--- config.mk ---
export PLATFORM = asap7
export DESIGN_NAME = sar_scan_sequencer
export DESIGN_NICKNAME = d
export VERILOG_FILES = /design/src/rtl/sar_scan_sequencer.sv
export SDC_FILE = /design/constraint.sdc
export NUM_CORES = 1
export LEC_CHECK = 0
export BUFFER_PORTS_ARGS = -buffer_cell BUFx2_ASAP7_75t_R
export CORE_ASPECT_RATIO = 0.9
export CORE_UTILIZATION = 50
export CORNER = BC
export CTS_CLUSTER_SIZE = 24
export DETAILED_ROUTE_END_ITERATION = 6
export PLACE_DENSITY = 0.83
export SLEW_MARGIN = 30
export SYNTH_ARGS = -nofsm -noshare
export SYNTH_HDL_FRONTEND = slang
export SYNTH_SLANG_ARGS = --single-unit
--- constraint.sdc ---
# times in ps, capacitances in fF
create_clock -name i_clk -period 350 [get_ports i_clk]
set_input_delay 17.5 -clock i_clk [delete_from_list [all_inputs] [get_ports i_clk]]
set_output_delay 17.5 -clock i_clk [all_outputs]
set_load 5 [all_outputs]
--- src/rtl/sar_scan_sequencer.sv ---
// sar_scan_sequencer: round-robin scan controller for a 4-bit SAR converter.
// Each scan picks the next enabled mux channel, waits a fixed settle time,
// holds sar_run high until sar_done, then offers a channel-tagged result.
//
// Handshake: a result transfers on a rising edge where o_res_valid and
// i_res_ready are both high; o_res_valid/o_res_data/o_res_ch stay stable
// until that edge, and i_res_ready is ignored while o_res_valid is low.
//
// Optional feature macro: SARSEQ_TIMEOUT_EN. When defined, a conversion that
// sees no sar_done within TIMEOUT CONV cycles is abandoned and o_err is set
// (sticky until reset). When undefined, CONV waits forever and o_err is 0.
module sar_scan_sequencer #(
    parameter int NCH     = 4,
    parameter int RES_W   = 4,
    parameter int SETTLE  = 3,
    parameter int TIMEOUT = 64,
    localparam int CW     = $clog2(NCH)
) (
    input  logic             i_clk,
    input  logic             i_reset,
    input  logic             i_enable,
    input  logic [NCH-1:0]   i_ch_mask,
    output logic [CW-1:0]    o_mux_sel,
    output logic             o_sar_run,
    input  logic [RES_W-1:0] i_sar_bitout,
    input  logic             i_sar_done,
    output logic             o_res_valid,
    input  logic             i_res_ready,
    output logic [RES_W-1:0] o_res_data,
    output logic [CW-1:0]    o_res_ch,
    output logic             o_busy,
    output logic             o_err,
    output logic [1:0]       o_state
);

    localparam logic [1:0] S_IDLE   = 2'd0;
    localparam logic [1:0] S_SETTLE = 2'd1;
    localparam logic [1:0] S_CONV   = 2'd2;
    localparam logic [1:0] S_HOLD   = 2'd3;

    // One counter serves both the settle countdown and the CONV timeout.
    localparam int CNT_MAX = (SETTLE > TIMEOUT) ? SETTLE : TIMEOUT;
    localparam int CNT_W   = $clog2(CNT_MAX + 1);

    logic [1:0]       r_state;
    logic [CW-1:0]    r_ptr;
    logic [CW-1:0]    r_mux_sel;
    logic             r_sar_run;
    logic             r_res_valid;
    logic [RES_W-1:0] r_res_data;
    logic [CW-1:0]    r_res_ch;
    logic [CNT_W-1:0] r_cnt;
    logic             r_first;

    logic [CW-1:0]    w_sel_hi;
    logic [CW-1:0]    w_sel_lo;
    logic             w_hi_found;
    logic [CW-1:0]    w_sel;
    logic [CW-1:0]    w_ptr_next;

    // Channel pick: lowest set mask bit at or above ptr, else lowest set bit overall.
    always_comb begin
        w_sel_hi   = '0;
        w_sel_lo   = '0;
        w_hi_found = 1'b0;
        for (int i = NCH - 1; i >= 0; i--) begin
            if (i_ch_mask[i]) begin
                w_sel_lo = CW'(i);
                if (i >= int'(r_ptr)) begin
                    w_sel_hi   = CW'(i);
                    w_hi_found = 1'b1;
                end
            end
        end
        w_sel = w_hi_found ? w_sel_hi : w_sel_lo;
    end

    // Pointer moves one past the channel just served, wrapping at NCH.
    assign w_ptr_next = (r_mux_sel == CW'(NCH - 1)) ? '0 : r_mux_sel + CW'(1);

`ifdef SARSEQ_TIMEOUT_EN
    logic r_err;
`endif

    // Scan FSM and all registered outputs.
    always_ff @(posedge i_clk or posedge i_reset) begin
        if (i_reset) begin
            r_state     <= S_IDLE;
            r_ptr       <= '0;
            r_mux_sel   <= '0;
            r_sar_run   <= 1'b0;
            r_res_valid <= 1'b0;
            r_res_data  <= '0;
            r_res_ch    <= '0;
            r_cnt       <= '0;
            r_first     <= 1'b0;
`ifdef SARSEQ_TIMEOUT_EN
            r_err       <= 1'b0;
`endif
        end else begin
            case (r_state)
                S_IDLE: begin
                    if (i_enable && (i_ch_mask != '0)) begin
                        r_mux_sel <= w_sel;
                        r_cnt     <= CNT_W'(SETTLE - 1);
                        r_state   <= S_SETTLE;
                    end
                end
                S_SETTLE: begin
                    if (r_cnt == '0) begin
                        r_sar_run <= 1'b1;
                        r_first   <= 1'b1;
`ifdef SARSEQ_TIMEOUT_EN
                        r_cnt     <= CNT_W'(TIMEOUT - 1);
`endif
                        r_state   <= S_CONV;
                    end else begin
                        r_cnt <= r_cnt - CNT_W'(1);
                    end
                end
                S_CONV: begin
                    // The first CONV cycle ignores sar_done so a stale done
                    // from the previous conversion cannot end this one.
                    r_first <= 1'b0;
                    if (!r_first && i_sar_done) begin
                        r_res_data  <= i_sar_bitout;
                        r_res_ch    <= r_mux_sel;
                        r_res_valid <= 1'b1;
                        r_sar_run   <= 1'b0;
                        r_state     <= S_HOLD;
                    end
`ifdef SARSEQ_TIMEOUT_EN
                    else if (r_cnt == '0) begin
                        r_sar_run <= 1'b0;
                        r_err     <= 1'b1;
                        r_ptr     <= w_ptr_next;
                        r_state   <= S_IDLE;
                    end else begin
                        r_cnt <= r_cnt - CNT_W'(1);
                    end
`endif
                end
                S_HOLD: begin
                    if (i_res_ready) begin
                        r_res_valid <= 1'b0;
                        r_ptr       <= w_ptr_next;
                        r_state     <= S_IDLE;
                    end
                end
                default: r_state <= S_IDLE;
            endcase
        end
    end

`ifdef SARSEQ_TIMEOUT_EN
    assign o_err = r_err;
`else
    assign o_err = 1'b0;
`endif

    assign o_mux_sel   = r_mux_sel;
    assign o_sar_run   = r_sar_run;
    assign o_res_valid = r_res_valid;
    assign o_res_data  = r_res_data;
    assign o_res_ch    = r_res_ch;
    assign o_busy      = (r_state != S_IDLE);
    assign o_state     = r_state;

endmodule

==> results_dict.tcl <==
set metrics [dict create \
    status "finished, final reports clean" \
    postRouteAntennaNets 0 \
    htreeDepth 1 \
    row_count 21 \
    syn_area_um2 18.5 \
    routed_wl_um 318 \
    synthSimpleGateAreaFrac_pct 24.6 \
    hold_violations 0 \
    synth_xor_area_share_pct 0.869 \
    yosysSeqAreaShare_pct 45.2 \
    via_count 1360 \
    ys_warn_count 1 \
    netlist-cell-type-count 33 \
    rsz0062_at_grt "no" \
    critPathKind "register to register" \
    synth_top_cell_by_area "DFFASRHQNx1" \
    slew_headroom_pct 59.5 \
    setup_viol 0 \
    cp-start-kind "register" \
    start_util_pct 51.1 \
    r2r_cells 3 \
    fin_skew_ps 2.90 \
    clk_pin_slew_worst_paths_ps 28 \
    grt_max_degree 23 \
    hp-class "input pin to register" \
    post_cts_resized 0 \
    regToRegEndpoint "o_res_ch[1]" \
    max_freq_mhz 5420 \
    area_delta_synth_final_pct 20.6 \
    io_pins 27 \
    worst_pin_slew_ps 130 \
    drv_cap 0 \
    root_buffer "BUFx2" \
    total_leakage_power_uw 0.0103 \
    portBuffers 25 \
    synthAdderAreaFrac_pct 0 \
    clk_latency_ps 36 \
    setup_tns_ps 0 \
    hold_ws_ps 3.96 \
    overflow 0 \
    worst_r2r_startpoint "o_state[1]" \
    numClockSinks 22 \
    fin_crit_ps 185 \
    synth-seq-cells 22 \
    cp.arrival_ps 208 \
    p_per_area_nw_per_um2 25500 \
    drc 0 \
    vias_per_cell 6.24 \
    slew_violations 0 \
    critPathCapture "o_res_ch[1]" \
    dieArea_um2 65.2 \
    synth_comb_area_leader "simple AND/OR/NAND/NOR gates" \
    drive_above_1_share_pct 32.4 \
    worstSetupEndpointType "register" \
    synth_cells 131 \
    track_usage_pct 6.48 \
    drt-initial-drc-count 37 \
    cts_buffer_depth 2 \
    die_h_um 7.76 \
    tritoncts "done" \
    drt_first_pass_iters 2 \
    r2r_slack_ps 165 \
    cp_max_fo 13 \
    die_x_um 8.40 \
    power_uw 569 \
    grt_pass1_vias 1264 \
    core_area_um2 36.1 \
    crit_start "o_state[1]" \
    synth_area_leaders "DFFASRHQNx1 (45%), NAND2x1 (6.2%), INVx1 (4.7%)" \
    wl_per_cell_um 1.46 \
    diodes 0 \
    required_ps 374 \
    grt_first_pass_wirelength_um 535 \
    period_share_pct 52.7 \
    synth-compound-area-share_pct 20.9 \
    finalNetCount 190 \
    syn_area_per_cell_um2 0.141 \
    dp_hpwl_um 259 \
    yosysTopAreaCellShare_pct 45.2 \
    routabilityCongestion 0.503 \
    cts_made_buffers 3 \
    ir_drop_mv 7.01 \
]
## kinds of logic after synthesis
group | after synthesis
AND/OR/NAND/NOR | 45
AO/OA/AOI/OAI | 34
buffers and inverters | 27
flip-flops | 22
other | 2
XOR/XNOR | 1
## state kept, by name (all words and copies together) (netlist names)
signal       count
r_ptr            2
o_res_data       4
o_res_ch         2
o_sar_run        1
o_res_valid      1
o_mux_sel        2
r_cnt            7
r_first          1
o_state          2
## synth_stat cells (all sizes together)
library cell   n
AND2           5
AND3           5
AND4           3
AND5           1
AO21          10
AO32           2
AOI21          3
AOI211         2
AOI221         1
BUF            6
DFFASRHQN     22
INV           21
NAND2         13
NAND3          1
NOR2           1
OA21           8
OA211          1
OAI21          4
OAI22          3
OR2            5
OR3            9
OR4            2
TIEHI          1
TIELO          1
XOR2           1
## area by class of cell
class | count | area (µm²)
multi-input cells | 80 | 8.57
tie cells | 23 | 1.01
fillers | 189 | 13.9
clock inverters | 1 | 0.0729
inverters | 21 | 0.933
flip-flops and latches | 22 | 8.34
repair buffers | 26 | 1.90
well taps | 42 | 1.22
clock buffers | 3 | 0.219
## placed cells by master (no fill, tap or decap)
master       netlist  final
AND5x2             1      1
XOR2x2             1      1
AND4x1             1      1
AND3x1             5      5
INVx3              0      1
OR3x2              1      1
TIEHIx1            1     22
AO32x1             2      2
OAI22x1            3      3
AO21x1             9      9
TIELOx1            1      1
OA21x2             8      8
NAND3x2            1      1
OAI21x1            4      4
BUFx2              4     29
AND4x2             2      2
OR2x2              4      4
AND2x4             1      1
OR3x1              8      8
DFFASRHQNx1       22     22
AOI211x1           2      2
AND2x2             4      4
AOI221x1           1      1
INVx2              1      1
AOI21x1            3      3
OR2x4              1      1
NAND2x1           13     13
OR4x1              2      2
AO21x2             1      1
NOR2x1             1      1
INVx1             20     20
OA211x2            1      1
## per-layer routing
metal  vias to the layer above  track usage, %  routed length [µm]
M1                         503               -                   -
M2                         741            13.1                 106
M3                          94            13.6                 158
M4                          22            2.60                  37
M5                           0            2.52                  15
M6                           0               0                   0
M7                           -               0                   0
## critical path, stage by stage, from the launching register on
cell and delay [ps]:
DFFASRHQNx1 77, INVx1 23, AND4x1 47, OA21x2 24
## metrics by stage
stage | cells | setup slack, ps | utilization [%] | instance area [µm²]
floorplan | 152 | 193 | - | 19.4
global placement | 213 | 172 | 60.6 | 21.9
detailed placement | 213 | 169 | 60.6 | 21.9
CTS | 218 | 166 | 61.6 | 22.3
global route | 218 | 160 | 61.6 | 22.3
finish | 218 | 165 | 61.6 | 22.3
## repair_timing
item                                   in CTS  in global routing
endpoints found under the hold margin       1                  0
setup buffers                               0                  0
hold buffers                                1                  0
## how the worst min path moves through the flow
| stage | depth (start not counted) | slack [ps] | start | endpoint |
|---|---|---|---|---|
| floorplan | 2 | 24 | i_res_ready | o_state[1] |
| global placement | 3 | 39 | i_res_ready | o_state[1] |
| detailed placement | 3 | 38 | i_res_ready | o_state[1] |
| CTS | 3 | 3 | i_sar_bitout[3] | o_res_data[3] |
| global route | 3 | 2 | i_sar_bitout[0] | o_res_data[0] |
| finish | 3 | 4 | i_sar_bitout[3] | o_res_data[3] |
## where the power goes
part	leakage [µW]	switching (µW)	total, µW	internal (µW)
Combinational	0.00758	165	306	140
Sequential	0.00255	60.3	220	159
Clock	0.000179	30.1	43.5	13.4
Power figures use the tool's default switching activity.
